<file path="src/rtl/audio_pkg.sv">
// audio_pkg: shared definitions for the audio averaging filter.
//   DATA_W_DEF - default signed sample width per channel
//   sample_t   - signed sample at the default width
//   state_t    - sequencing FSM states
//   LFSR_SEED / LFSR_TAPS / lfsr_next - noise generator constants and step,
//              only referenced when NOISE_INJECT_EN is defined
package audio_pkg;

  localparam int DATA_W_DEF = 24;

  typedef logic signed [DATA_W_DEF-1:0] sample_t;

  typedef enum logic [1:0] {
    ST_IDLE = 2'd0,
    ST_CALC = 2'd1,
    ST_OUT  = 2'd2
  } state_t;

  localparam logic [15:0] LFSR_SEED = 16'hACE1;
  // x^16+x^14+x^13+x^11+1 in right-shift form: feedback from bits 0,2,3,5
  localparam logic [15:0] LFSR_TAPS = 16'h002D;

  function automatic logic [15:0] lfsr_next(input logic [15:0] cur);
    return {^(cur & LFSR_TAPS), cur[15:1]};
  endfunction

endpackage

</file>
<file path="src/rtl/audio_avg_filter_if.sv">
// audio_avg_filter_if: codec-side read/write handshake bundle.
//   read_ready, readdata_left/right : codec offers a sample pair
//   read                            : filter consumes the pair (1-cycle pulse)
//   write_ready                     : codec can accept a pair
//   writedata_left/right, write     : filter delivers a pair (1-cycle pulse)
// Modports: slave = filter side, master = codec/testbench side.
interface audio_avg_filter_if
  import audio_pkg::*;
#(
  parameter int DATA_W = DATA_W_DEF
) ();

  logic                     read_ready;
  logic                     read;
  logic signed [DATA_W-1:0] readdata_left;
  logic signed [DATA_W-1:0] readdata_right;
  logic                     write_ready;
  logic                     write;
  logic signed [DATA_W-1:0] writedata_left;
  logic signed [DATA_W-1:0] writedata_right;

  modport slave (
    input  read_ready, readdata_left, readdata_right, write_ready,
    output read, writedata_left, writedata_right, write
  );

  modport master (
    output read_ready, readdata_left, readdata_right, write_ready,
    input  read, writedata_left, writedata_right, write
  );

endinterface

</file>
<file path="src/rtl/audio_avg_filter_avg_channel.sv">
// avg_channel: one channel of the moving-average filter.
//   clk_i, rst_n_i : clock, async active-low reset (clears history, sum, ptr)
//   en_i           : commit sample_i into the window this cycle
//   sample_i       : new sample
//   avg_o          : floor(new_sum / N), combinational, valid while en_i
module avg_channel #(
  parameter int DATA_W     = 24,
  parameter int DEPTH_LOG2 = 3
) (
  input  logic                     clk_i,
  input  logic                     rst_n_i,
  input  logic                     en_i,
  input  logic signed [DATA_W-1:0] sample_i,
  output logic signed [DATA_W-1:0] avg_o
);

  localparam int N  = 1 << DEPTH_LOG2;
  localparam int SW = DATA_W + DEPTH_LOG2;

  logic signed [DATA_W-1:0] hist_q [N];
  logic [DEPTH_LOG2-1:0]    ptr_q;
  logic signed [SW-1:0]     sum_q;
  logic signed [SW-1:0]     sum_d;

  // Oldest sample leaves the window as the new one enters.
  always_comb begin
    sum_d = sum_q + SW'(sample_i) - SW'(hist_q[ptr_q]);
  end

  // Dropping the low bits of a two's-complement sum is a floor division.
  assign avg_o = sum_d[SW-1:DEPTH_LOG2];

  always_ff @(posedge clk_i or negedge rst_n_i) begin
    if (!rst_n_i) begin
      sum_q <= '0;
      ptr_q <= '0;
      for (int i = 0; i < N; i++) hist_q[i] <= '0;
    end else if (en_i) begin
      sum_q         <= sum_d;
      hist_q[ptr_q] <= sample_i;
      ptr_q         <= ptr_q + 1'b1;
    end
  end

endmodule

</file>
<file path="src/rtl/audio_avg_filter.sv">
// audio_avg_filter: N-sample moving-average filter between codec read and
// write handshakes, N = 2**DEPTH_LOG2 (DEPTH_LOG2 legal range 1..6).
//   CLOCK_50 : clock
//   resetn   : async active-low reset
//   bypass   : 1 = output the captured sample unfiltered (history still updates)
//   bus      : codec handshake (audio_avg_filter_if.slave)
// Optional macro NOISE_INJECT_EN: adds LFSR noise to each captured sample
// (saturating, requires DATA_W >= 14). Undefined: samples used unchanged.
//
// state   | meaning
// --------+-----------------------------------------------------------
// ST_IDLE | wait for read_ready; capture pair and pulse read
// ST_CALC | update both channels' window, load writedata
// ST_OUT  | hold writedata until write_ready, pulse write
module audio_avg_filter
  import audio_pkg::*;
#(
  parameter int DATA_W     = DATA_W_DEF,
  parameter int DEPTH_LOG2 = 3
) (
  input  logic                CLOCK_50,
  input  logic                resetn,
  input  logic                bypass,
  audio_avg_filter_if.slave   bus
);

  state_t                   state_q, state_d;
  logic                     capture, calc, read_d, write_d;
  logic signed [DATA_W-1:0] in_l, in_r;
  logic signed [DATA_W-1:0] smp_l_q, smp_r_q;
  logic signed [DATA_W-1:0] avg_l, avg_r;
  logic signed [DATA_W-1:0] wd_l_q, wd_r_q;

  always_comb begin
    state_d = state_q;
    capture = 1'b0;
    calc    = 1'b0;
    read_d  = 1'b0;
    write_d = 1'b0;
    unique case (state_q)
      ST_IDLE: begin
        // resetn gate keeps read low while reset is asserted
        if (bus.read_ready && resetn) begin
          capture = 1'b1;
          read_d  = 1'b1;
          state_d = ST_CALC;
        end
      end
      ST_CALC: begin
        calc    = 1'b1;
        state_d = ST_OUT;
      end
      ST_OUT: begin
        if (bus.write_ready) begin
          write_d = 1'b1;
          state_d = ST_IDLE;
        end
      end
      default: state_d = ST_IDLE;
    endcase
  end

  always_ff @(posedge CLOCK_50 or negedge resetn) begin
    if (!resetn) begin
      state_q <= ST_IDLE;
      smp_l_q <= '0;
      smp_r_q <= '0;
      wd_l_q  <= '0;
      wd_r_q  <= '0;
    end else begin
      state_q <= state_d;
      if (capture) begin
        smp_l_q <= in_l;
        smp_r_q <= in_r;
      end
      if (calc) begin
        wd_l_q <= bypass ? smp_l_q : avg_l;
        wd_r_q <= bypass ? smp_r_q : avg_r;
      end
    end
  end

`ifdef NOISE_INJECT_EN
  logic [15:0]   lfsr_q;
  logic [DATA_W:0] noise;

  // 3-bit signed LFSR slice scaled by 2**11, one bit of headroom for the add
  assign noise = {{(DATA_W-13){lfsr_q[2]}}, lfsr_q[2:0], 11'd0};

  function automatic logic [DATA_W-1:0] sat_add(input logic [DATA_W-1:0] x,
                                                input logic [DATA_W:0]   n);
    logic [DATA_W:0] s;
    s = {x[DATA_W-1], x} + n;
    if (s[DATA_W] != s[DATA_W-1])
      return s[DATA_W] ? {1'b1, {(DATA_W-1){1'b0}}} : {1'b0, {(DATA_W-1){1'b1}}};
    return s[DATA_W-1:0];
  endfunction

  assign in_l = sat_add(bus.readdata_left, noise);
  assign in_r = sat_add(bus.readdata_right, noise);

  always_ff @(posedge CLOCK_50 or negedge resetn) begin
    if (!resetn) lfsr_q <= LFSR_SEED;
    else if (capture) lfsr_q <= lfsr_next(lfsr_q);
  end
`else
  assign in_l = bus.readdata_left;
  assign in_r = bus.readdata_right;
`endif

  avg_channel #(.DATA_W(DATA_W), .DEPTH_LOG2(DEPTH_LOG2)) u_left (
    .clk_i    (CLOCK_50),
    .rst_n_i  (resetn),
    .en_i     (calc),
    .sample_i (smp_l_q),
    .avg_o    (avg_l)
  );

  avg_channel #(.DATA_W(DATA_W), .DEPTH_LOG2(DEPTH_LOG2)) u_right (
    .clk_i    (CLOCK_50),
    .rst_n_i  (resetn),
    .en_i     (calc),
    .sample_i (smp_r_q),
    .avg_o    (avg_r)
  );

  assign bus.read            = read_d;
  assign bus.write           = write_d;
  assign bus.writedata_left  = wd_l_q;
  assign bus.writedata_right = wd_r_q;

endmodule

</file>
<file path="src/flat_wrapper.sv">
// flat-port wrapper written by rule: the top's interface ports become plain ports
module audio_avg_filter_flat import audio_pkg::*;
#(
  parameter int DATA_W     = DATA_W_DEF,
  parameter int DEPTH_LOG2 = 3
)
  (CLOCK_50, resetn, bypass, bus_read_ready, bus_readdata_left, bus_readdata_right, bus_write_ready, bus_read, bus_writedata_left, bus_writedata_right, bus_write);
  audio_avg_filter_if #(.DATA_W(DATA_W)) bus_i ();
  input  logic CLOCK_50;
  input  logic resetn;
  input  logic bypass;
  input wire logic [$bits(bus_i.read_ready)-1:0] bus_read_ready;
  input wire logic [$bits(bus_i.readdata_left)-1:0] bus_readdata_left;
  input wire logic [$bits(bus_i.readdata_right)-1:0] bus_readdata_right;
  input wire logic [$bits(bus_i.write_ready)-1:0] bus_write_ready;
  output wire logic [$bits(bus_i.read)-1:0] bus_read;
  output wire logic [$bits(bus_i.writedata_left)-1:0] bus_writedata_left;
  output wire logic [$bits(bus_i.writedata_right)-1:0] bus_writedata_right;
  output wire logic [$bits(bus_i.write)-1:0] bus_write;
  assign bus_i.read_ready = bus_read_ready;
  assign bus_i.readdata_left = bus_readdata_left;
  assign bus_i.readdata_right = bus_readdata_right;
  assign bus_i.write_ready = bus_write_ready;
  assign bus_read = bus_i.read;
  assign bus_writedata_left = bus_i.writedata_left;
  assign bus_writedata_right = bus_i.writedata_right;
  assign bus_write = bus_i.write;
  audio_avg_filter #(.DATA_W(DATA_W), .DEPTH_LOG2(DEPTH_LOG2)) u_core (.CLOCK_50(CLOCK_50), .resetn(resetn), .bypass(bypass), .bus(bus_i));
endmodule
</file>
<file path="config.mk">
export PLATFORM = asap7
export DESIGN_NAME = audio_avg_filter_flat
export DESIGN_NICKNAME = d
export VERILOG_FILES = /design/src/rtl/audio_pkg.sv /design/src/rtl/audio_avg_filter_if.sv /design/src/rtl/audio_avg_filter_avg_channel.sv /design/src/rtl/audio_avg_filter.sv /design/src/flat_wrapper.sv
export SDC_FILE = /design/constraint.sdc
export NUM_CORES = 1
export LEC_CHECK = 0
export BUFFER_PORTS_ARGS = -buffer_cell BUFx2_ASAP7_75t_R
export CORE_UTILIZATION = 30
export CORNER = TC
export CTS_CLUSTER_DIAMETER = 5
export DETAILED_ROUTE_END_ITERATION = 8
export HOLD_SLACK_MARGIN = 3.0
export MAX_ROUTING_LAYER = M5
export PLACE_DENSITY = 0.55
export SLEW_MARGIN = 20
export SYNTH_ARGS = -nofsm -noshare
export SYNTH_HDL_FRONTEND = slang
export SYNTH_SLANG_ARGS = --single-unit
</file>
<file path="constraint.sdc">
# times in ps, capacitances in fF
create_clock -name CLOCK_50 -period 1020 [get_ports CLOCK_50]
set_input_delay 204 -clock CLOCK_50 [delete_from_list [all_inputs] [get_ports CLOCK_50]]
set_output_delay 204 -clock CLOCK_50 [all_outputs]
set_load 3 [all_outputs]
</file>
==> results of run 1 <==
==> layer usage <==
layer | share of wire | track usage | up-vias
M7 | 0 | - | -
M6 | 0 | - | 0
M1 | - | - | 11099
M3 | 0.49 | 0.1657 | 1497
M4 | 0.082 | 0.01940 | 235
M2 | 0.41 | 0.1982 | 18703
M5 | 0.021 | 0.01463 | 0
==> final timing paths <==
path	start	to	cells past startpoint
max in group asynchronous	resetn	u_core.u_left.sum_q[15]	5
min	u_core.u_left.hist_q[34]	u_core.u_left.hist_q[34]	1
min in group asynchronous	resetn	u_core.u_right.hist_q[157]	1
min reg2reg	u_core.u_left.hist_q[34]	u_core.u_left.hist_q[34]	1
max reg2reg	u_core.u_left.ptr_q[0]	u_core.bus.writedata_left[21]	15
max	u_core.u_left.ptr_q[0]	u_core.bus.writedata_left[21]	15
==> metrics by stage <==
step                      area [um^2]  setup slack, ps
after floorplan                 485.6            324.2
after global placement          489.3            261.7
after detailed placement        489.6            263.0
after CTS                       533.6            244.8
after global routing            536.4            221.3
final                           536.4            233.9
==> layout make-up <==
cell class	count	area, um^2
clock buffer	144	37.73
clock inverter	41	6.269
fill	7247	998.4
inverter	241	10.59
multi-input combinational	2166	227.5
sequential	542	205.5
tap	363	10.59
tie	542	23.71
timing repair buffer	149	14.62
==> cell usage in the layout (no fill, tap or decap), drive strengths merged <==
cell type,n
DFFASRHQN,542
TIEHI,542
NAND2,384
BUF,293
AND2,283
INV,275
OA21,271
AOI21,250
OA211,210
AO21,190
OR3,94
NOR2,69
OR2,63
XOR2,60
FA,52
AND3,51
XNOR2,48
OAI21,47
MAJ,38
AND4,13
NAND3,11
AO221,9
CKINVDC,7
AOI211,5
AO31,3
AOI221,3
OA22,2
AO22,2
AO32,2
OR4,1
OAI22,1
AO222,1
OR5,1
AO211,1
OA31,1
==> cells by family after synthesis <==
| group | count (synthesis) | share of synthesized area |
|---|---|---|
| AOI/OAI and AO/OA | 998 | 0.2350 |
| and+or+nand+nor | 970 | 0.1860 |
| DFF | 542 | 0.4448 |
| buffers and inverters | 489 | 0.06265 |
| xor gates and xnor gates | 108 | 0.03766 |
| adders and majority gates | 90 | 0.03377 |
| other | 1 | 0.00009469 |
==> flip-flops by register name, summed over array words and instances, names as in the netlist <==
signal	count
u_core.u_left.sum_q	27
u_core.smp_r_q	24
u_core.u_left.ptr_q	3
u_core.u_right.sum_q	27
u_core.bus.writedata_right	24
u_core.u_left.hist_q	192
u_core.bus.writedata_left	24
u_core.state_q	2
u_core.u_right.ptr_q	3
u_core.u_right.hist_q	192
u_core.smp_l_q	24
==> flow_metrics.py, run 1 <==
metrics = {
    "timing": {
        "holdWs_ps": 55.77,
        "period_share": 0.7707,
        "hold_violations": 0,
        "max_freq_ghz": 1.272,
        "fin_crit_ps": 786.1,
        "setup_viol": 0,
        "fin_skew_ps": 21.72,
        "slew_headroom": 0.2386,
        "grt_setup_unrepaired": "no",
        "tightest_slew_ps": 243.6,
        "fin_setup_tns_ps": 0,
        "slew_violations": 0,
    },
    "cts": {
        "clock_sinks": 542,
        "cts_buffers": 101,
        "clock_latency_ps": 119,
        "cts_tree": "built",
        "cts-resized-gates": 0,
        "cts_max_level": 3,
        "cts_root_buf": "BUFx8",
        "clockBufferDepth": 3,
        "path_clk_slew_ps": 11,
        "post_cts.repair.setup_buffers": 0,
        "cts_hold_buffers": 0,
    },
    "logic_synthesis": {
        "synth_top_area_cell": "DFFASRHQNx1",
        "yosys.cell_count.top_type": "DFFASRHQNx1",
        "ys_ff_latch": 542,
        "yosys.area.top_type_share": 0.4448,
        "avgSynthCellArea_um2": 0.1444,
        "syn_area_um2": 461.9,
        "synth.distinct_cells": 43,
        "ys.flop_type": "DFFASRHQNx1",
        "async_flop_share": 1.000,
        "ys_top_cells_by_area": "DFFASRHQNx1, NAND2x1, AOI21x1",
        "ys_seq_area_frac": 0.4448,
        "synth_common_cells": "DFFASRHQNx1, NAND2x1, AND2x2, OA21x2, AOI21x1",
        "yosys_warnings": 1,
        "syn_inst": 3198,
    },
    "placed_design": {
        "port_buffers": 102,
        "hpwl_um": 7345,
        "gp_congestion": 0.6087,
        "place_inst": 3994,
    },
    "route": {
        "routed-wl-m4_um": 963,
        "dr.pass1.iters": 4,
        "drtIter0Drc": 695,
        "drt-m2-wl_um": 4753,
        "wl_per_cell_um": 2.802,
        "drc": 0,
        "wl_um": 11740,
        "vias": 31534,
        "ant_nets": 0,
        "vias_per_cell": 7.530,
        "wl_m3_um": 5770,
    },
    "die": {
        "fp.dieH_um": 41.24,
        "io_pins": 103,
        "start_util": 0.3010,
        "core_um2": 1535,
        "fp.dieW_um": 41.24,
        "fp-row-count": 145,
        "die-area_um2": 1701,
    },
    "run": {
        "drv_cap": 0,
    },
    "worst_setup_path": {
        "cp_cell_sequence": "BUFx6f, NAND2x1, OA211x2, OR3x1, OA21x2, FAx1, XOR2x1, AO222x2, AO21x1, AO31x2, AO221x2, AO21x2, AOI221x1, OR3x1, AND3x2",
        "path_buf_inv": 1,
        "cpPeakStageDelay_ps": 154,
        "crit_path_end_kind": "flip-flop",
        "cpLargestDelayFamily": "compound AO/OA/AOI/OAI gates",
        "worstPathArrival_ps": 870,
        "criticalPathCategory": "reg2reg",
        "required_ps": 1104,
        "slowest_stage": "FAx1",
        "start_kind": "flip-flop",
        "crit_path_frequent_cell": "OR3x1",
        "r2r_slack_ps": 234,
        "cp_max_fo": 121,
    },
    "grt": {
        "grt_max_degree": 122,
        "grt_pass1_vias": 27526,
        "grt_usage": 0.1062,
        "grt_pass1_wl_um": 17200,
        "grt-ovfl-total": 0,
    },
    "finish": {
        "drive_above_1_share": 0.3454,
        "fin_cells": 4188,
        "utilization": 0.3495,
        "antenna_cells": 0,
        "syn2layout_area_growth_pct": 16.13,
        "num-nets-final": 3848,
    },
    "run_status": {
        "outcome": "finished, final reports clean",
    },
    "hold_path": {
        "min_path_type": "reg2reg",
    },
}
Power of run 1 is left out: the tool's default activity adds up to more than one toggle a clock period on the data nets, which glitch-free logic cannot reach.
==> run 2: changes to the inputs <==
--- a/config.mk
+++ b/config.mk
@@ -5,6 +5,7 @@
 export SDC_FILE = /design/constraint.sdc
 export NUM_CORES = 1
 export LEC_CHECK = 0
+export ABC_AREA = 1
 export BUFFER_PORTS_ARGS = -buffer_cell BUFx2_ASAP7_75t_R
 export CORE_UTILIZATION = 30
 export CORNER = TC
==> constraint.sdc (replaced) <==
# times in ps, capacitances in fF
create_clock -name CLOCK_50 -period 800 [get_ports CLOCK_50]
set_input_delay 160 -clock CLOCK_50 [delete_from_list [all_inputs] [get_ports CLOCK_50]]
set_output_delay 160 -clock CLOCK_50 [all_outputs]
set_load 3 [all_outputs]
==> run 2 against run 1 <==
Fmax increased by 13%. Critical path depth increased by 2. Die area decreased by 2.5%. Routed wire length decreased by 4.8%. Sequential share of layout area increased by 0.75 points. Synthesized cell count unchanged. Count of clock-buffer cells in the layout decreased by 14. Worst hold slack got worse by 0.94 ps. Cell count increased by 1.3%. Worst setup slack got worse by 130 ps.
==> flow_metrics.py, run 2 <==
metrics = {
    "worst_setup_path": {
        "worstPathArrival_ps": 779,
        "criticalPathCategory": "reg2reg",
        "critPathLaunch": "u_core.u_right.ptr_q[0]",
        "timing.rr.end": "u_core.bus.writedata_right[17]",
        "cpPeakStageDelay_ps": 111,
        "cp_cell_sequence": "BUFx3, AO21x1, AOI21x1, OA22x2, FAx1, INVx1, FAx1, INVx1, OR3x1, NAND2x1, AO21x1, AO21x1, AO21x1, AO21x1, XNOR2x2, AND2x2, OAI21x1",
        "r2r_cells": 17,
        "cp_max_fo": 43,
        "required_ps": 884,
        "r2r_slack_ps": 105,
        "start_kind": "flip-flop",
        "reg2reg_from": "u_core.u_right.ptr_q[0]",
        "crit_path_frequent_cell": "AO21x1",
        "slowest_stage": "DFFASRHQNx1",
        "crit_path_end_kind": "flip-flop",
    },
    "logic_synthesis": {
        "syn_area_um2": 449.9,
        "synth.distinct_cells": 35,
        "synth_top_area_cell": "DFFASRHQNx1",
        "yosys.area.top_type_share": 0.4567,
        "ys_ff_latch": 542,
        "yosys_warnings": 1,
        "avgSynthCellArea_um2": 0.1407,
        "yosys.cell_count.top_type": "AO21x1",
        "ys.flop_type": "DFFASRHQNx1",
        "ys_seq_area_frac": 0.4567,
        "ys_top_cells_by_area": "DFFASRHQNx1, AO21x1, NOR2x1",
        "async_flop_share": 1.000,
        "synth_common_cells": "AO21x1, DFFASRHQNx1, NOR2x1, INVx1, AND2x2",
        "syn_inst": 3198,
    },
    "cts": {
        "cts-resized-gates": 0,
        "post_cts.repair.setup_buffers": 0,
        "clockBufferDepth": 3,
        "path_clk_slew_ps": 11,
        "clock_latency_ps": 112,
        "cts_hold_buffers": 0,
        "cts_tree": "built",
        "cts_buffers": 94,
        "cts_root_buf": "BUFx8",
        "cts_max_level": 3,
        "clock_sinks": 542,
    },
    "route": {
        "vias_per_cell": 7.316,
        "wl_um": 11170,
        "drt-m2-wl_um": 4936,
        "ant_nets": 0,
        "wl_per_cell_um": 2.633,
        "drtIter0Drc": 707,
        "drc": 0,
        "routed-wl-m4_um": 880,
        "vias": 31028,
        "dr.pass1.iters": 4,
        "wl_m3_um": 5141,
    },
    "timing": {
        "grt_setup_unrepaired": "no",
        "max_freq_ghz": 1.439,
        "period_share": 0.8685,
        "slew_violations": 0,
        "fin_crit_ps": 694.8,
        "setup_viol": 0,
        "fin_skew_ps": 14.18,
        "tightest_slew_ps": 236.3,
        "slew_headroom": 0.2614,
        "fin_setup_tns_ps": 0,
        "hold_violations": 0,
    },
    "finish": {
        "num-nets-final": 3915,
        "top_regs": "u_core.u_left.hist_q (192), u_core.u_right.hist_q (192)",
        "layout_common_cells": "AO21x1, DFFASRHQNx1, TIEHIx1, NOR2x1, INVx1",
        "drive_above_1_share": 0.1738,
        "final_common_cell": "AO21x1",
        "syn2layout_area_growth_pct": 16.93,
        "antenna_cells": 0,
        "utilization": 0.3524,
        "fin_cells": 4241,
        "fin_area_um2": 526.1,
    },
    "grt": {
        "grt-ovfl-total": 0,
        "grt_pass1_vias": 27726,
        "grt_max_degree": 112,
        "grt_usage": 0.1045,
        "grt_pass1_wl_um": 16710,
    },
    "die": {
        "fp-row-count": 143,
        "fp.dieH_um": 40.73,
        "start_util": 0.3014,
        "fp.dieW_um": 40.73,
        "die-area_um2": 1659,
        "io_pins": 103,
        "core_um2": 1493,
    },
    "placed_design": {
        "port_buffers": 102,
        "place_inst": 4067,
        "gp_congestion": 0.6192,
        "hpwl_um": 7502,
        "place_area_um2": 483.2,
    },
    "run": {
        "drv_cap": 0,
    },
    "run_status": {
        "outcome": "finished, final reports clean",
    },
    "hold_path": {
        "min_path_type": "in2async",
    },
}
[run 2: cell count changes after synthesis, moves of 86 or more]
cell,previous run,this run
NOR2x1,69,512
NAND2x1,384,40
OA211x2,210,10
OA21x2,271,10
AO21x1,185,746
INVx1,239,358
AND2x2,283,186
AOI21x1,250,164
[run 2: worst max path at each step]
stage,slack [ps],cells past startpoint,end
after detailed placement,107,17,u_core.bus.writedata_right[17]
final,105,17,u_core.bus.writedata_right[17]
after floorplan,117,21,u_core.bus.writedata_right[17]
after global placement,108,17,u_core.bus.writedata_right[17]
after CTS,106,17,u_core.bus.writedata_right[17]
after global routing,80,17,u_core.bus.writedata_right[17]
[run 2: cell families after synthesis]
kind of cell,Yosys count,synth area share
other,1,0.00009722
AND/OR/NAND/NOR,806,0.1604
XOR/XNOR,90,0.03221
buffers and inverters,553,0.06727
flip-flops,542,0.4567
AO/OA/AOI/OAI,1152,0.2592
adder cells (fa/ha/maj),54,0.02417
[run 2: layout make-up]
| class | instances | area [um^2] |
|---|---|---|
| clock buffers | 130 | 34.96 |
| clock inverters | 39 | 6.255 |
| fillers | 7053 | 966.7 |
| inverters | 362 | 15.99 |
| multi-input cells | 2102 | 214.2 |
| flip-flops and latches | 542 | 205.5 |
| well taps | 358 | 10.44 |
| tie cells | 542 | 23.71 |
| repair buffers | 166 | 15.12 |
[run 2: per-stage QoR]
stage               setup WS, ps  hold slack (ps)
floorplan                  116.9            54.75
global placement           107.9            56.95
detailed placement         107.5            56.28
CTS                        106.1            43.69
global route               80.08            43.35
finish                     105.2            54.83
[run 2: critical path, delay by kind of cell (launching register included)]
family                     cells  cell delay (ps)
AOI/OAI and AO/OA              8              209
buffers and inverters          3              125
DFF                            1              111
adders and majority gates      2              105
and+or+nand+nor                3               71
xor gates and xnor gates       1               37
[run 2: metal layers]
metal  global-route usage  vias to the layer above  share of wire
M1                      -                    11152              -
M2                 0.2098                    18231           0.44
M3                 0.1519                     1445           0.46
M4                0.01817                      200          0.079
M5                0.01386                        0          0.019
M6                      -                        0              0
M7                      -                        -              0
Power of run 2 is left out for the same reason.
==> run 3: changes to the inputs <==
--- a/config.mk
+++ b/config.mk
@@ -5,7 +5,7 @@
 export SDC_FILE = /design/constraint.sdc
 export NUM_CORES = 1
 export LEC_CHECK = 0
-export ABC_AREA = 1
+export ABC_AREA = 0
 export BUFFER_PORTS_ARGS = -buffer_cell BUFx2_ASAP7_75t_R
 export CORE_UTILIZATION = 30
 export CORNER = TC
==> run 3 against run 2 <==
Utilization down 0.062 points. Global-route usage rose by 0.32 points. Via count up 2.4%. Cell area rose by 2.6%.
==> flow_metrics.py, run 3 (synthesized netlist as in run 1, its figures left out) <==
metrics = {
    "timing": {
        "fin_crit_ps": 762.6,
        "hold_violations": 0,
        "setup_viol": 0,
        "tightest_slew_ps": 245.8,
        "slew_headroom": 0.2319,
        "max_freq_ghz": 1.311,
        "period_share": 0.9533,
        "grt_setup_unrepaired": "no",
        "fin_setup_tns_ps": 0,
        "holdWs_ps": 48.06,
        "slew_violations": 0,
        "fin_skew_ps": 17.89,
    },
    "worst_setup_path": {
        "slowest_stage": "FAx1",
        "required_ps": 884,
        "timing.rr.end": "u_core.u_right.sum_q[24]",
        "cp_max_fo": 114,
        "reg2reg_from": "u_core.u_right.ptr_q[0]",
        "crit_path_end_kind": "flip-flop",
        "r2r_slack_ps": 37,
        "crit_path_frequent_cell": "AO21x1",
        "cpPeakStageDelay_ps": 103,
        "r2r_cells": 15,
        "start_kind": "flip-flop",
        "cp_cell_sequence": "BUFx10, NAND2x1, OA211x2, OR3x1, OA21x2, FAx1, OA211x2, AO21x1, AO221x1, AO21x1, AO21x1, AO21x1, AO221x1, XOR2x2, AO21x1",
        "criticalPathCategory": "reg2reg",
        "worstPathArrival_ps": 847,
    },
    "die": {
        "fp.dieW_um": 41.24,
        "io_pins": 103,
        "start_util": 0.3010,
        "core_um2": 1535,
        "fp.dieH_um": 41.24,
        "die-area_um2": 1701,
        "fp-row-count": 145,
    },
    "finish": {
        "antenna_cells": 0,
        "layout_common_cells": "DFFASRHQNx1, TIEHIx1, NAND2x1, AND2x2, OA21x2",
        "fillers": 7147,
        "ff_latch_area_um2": 205.5,
        "drive_above_1_share": 0.3477,
        "top_regs": "u_core.u_left.hist_q (192), u_core.u_right.hist_q (192)",
        "multi_input_area_um2": 227.5,
        "syn2layout_area_growth_pct": 16.89,
        "num-nets-final": 3857,
    },
    "placed_design": {
        "gp_congestion": 0.6053,
        "port_buffers": 102,
        "hpwl_um": 7438,
    },
    "cts": {
        "cts_tree": "built",
        "clock_latency_ps": 118,
        "clock_sinks": 542,
        "cts-resized-gates": 0,
        "cts_max_level": 3,
        "clockBufferDepth": 3,
        "cts_root_buf": "BUFx8",
        "path_clk_slew_ps": 11,
        "cts_buffers": 102,
    },
    "route": {
        "wl_m3_um": 5795,
        "dr.pass1.iters": 4,
        "drtIter0Drc": 796,
        "routed-wl-m4_um": 860,
        "wl_per_cell_um": 2.825,
        "drc": 0,
        "vias": 31786,
        "wl_um": 11870,
        "drt-m2-wl_um": 4974,
        "vias_per_cell": 7.564,
        "ant_nets": 0,
    },
    "grt": {
        "grt_pass1_vias": 28011,
        "grt_pass1_wl_um": 17450,
        "grt_usage": 0.1077,
        "grt_max_degree": 150,
        "grt-ovfl-total": 0,
    },
    "run_status": {
        "outcome": "finished, final reports clean",
    },
    "hold_path": {
        "min_path_type": "in2async",
    },
    "run": {
        "drv_cap": 0,
    },
}
run 3: layer usage:
layer	GRT usage	share of wire
M5	0.01332	0.020
M6	-	0
M4	0.01771	0.072
M7	-	0
M3	0.1669	0.49
M2	0.2057	0.42
run 3: worst max-delay path: cells and delay by family (launching register included):
kind | cells | cell delay [ps]
fa+ha+maj | 1 | 103
flops | 1 | 67
simple gates | 2 | 60
compound gates | 10 | 352
xor+xnor | 1 | 38
buf+inv | 1 | 47
run 3: timing repair:
action	4_1_cts	5_1_grt
endpoints found under the setup margin	0	7
setup buffers	0	2
hold buffers	0	0
run 3: cell type report:
type | count | area share
clock buffer | 148 | 0.07185
clock inverter | 43 | 0.01385
inverter | 241 | 0.01960
multi-input combinational | 2166 | 0.4213
tap | 363 | 0.01960
tie | 542 | 0.04391
sequential | 542 | 0.3805
timing repair buffer | 157 | 0.02935
run 3: stage by stage:
step | instances | utilization | instance area (um^2) | worst slack [ps]
floorplan | 3739 | - | 485.6 | 104.2
detailed placement | 4001 | 0.3196 | 490.5 | 76.10
global route | 4202 | 0.3518 | 539.9 | 20.62
CTS | 4192 | 0.3497 | 536.7 | 65.45
global placement | 3999 | 0.3194 | 490.2 | 73.08
finish | 4202 | 0.3518 | 539.9 | 37.36
run 3: how the worst max path moves through the flow:
stage	start	end	slack [ps]	cells after the start
2_1_floorplan	u_core.u_left.ptr_q[0]	u_core.bus.writedata_left[21]	104	19
3_3_place_gp	u_core.u_left.ptr_q[1]	u_core.bus.writedata_left[21]	73	14
3_5_place_dp	u_core.u_left.ptr_q[0]	u_core.bus.writedata_left[21]	76	14
4_1_cts	u_core.u_left.ptr_q[0]	u_core.bus.writedata_left[21]	65	14
5_1_grt	u_core.u_right.ptr_q[0]	u_core.u_right.sum_q[24]	21	15
6_report	u_core.u_right.ptr_q[0]	u_core.u_right.sum_q[24]	37	15
Power of run 3 is left out for the same reason.
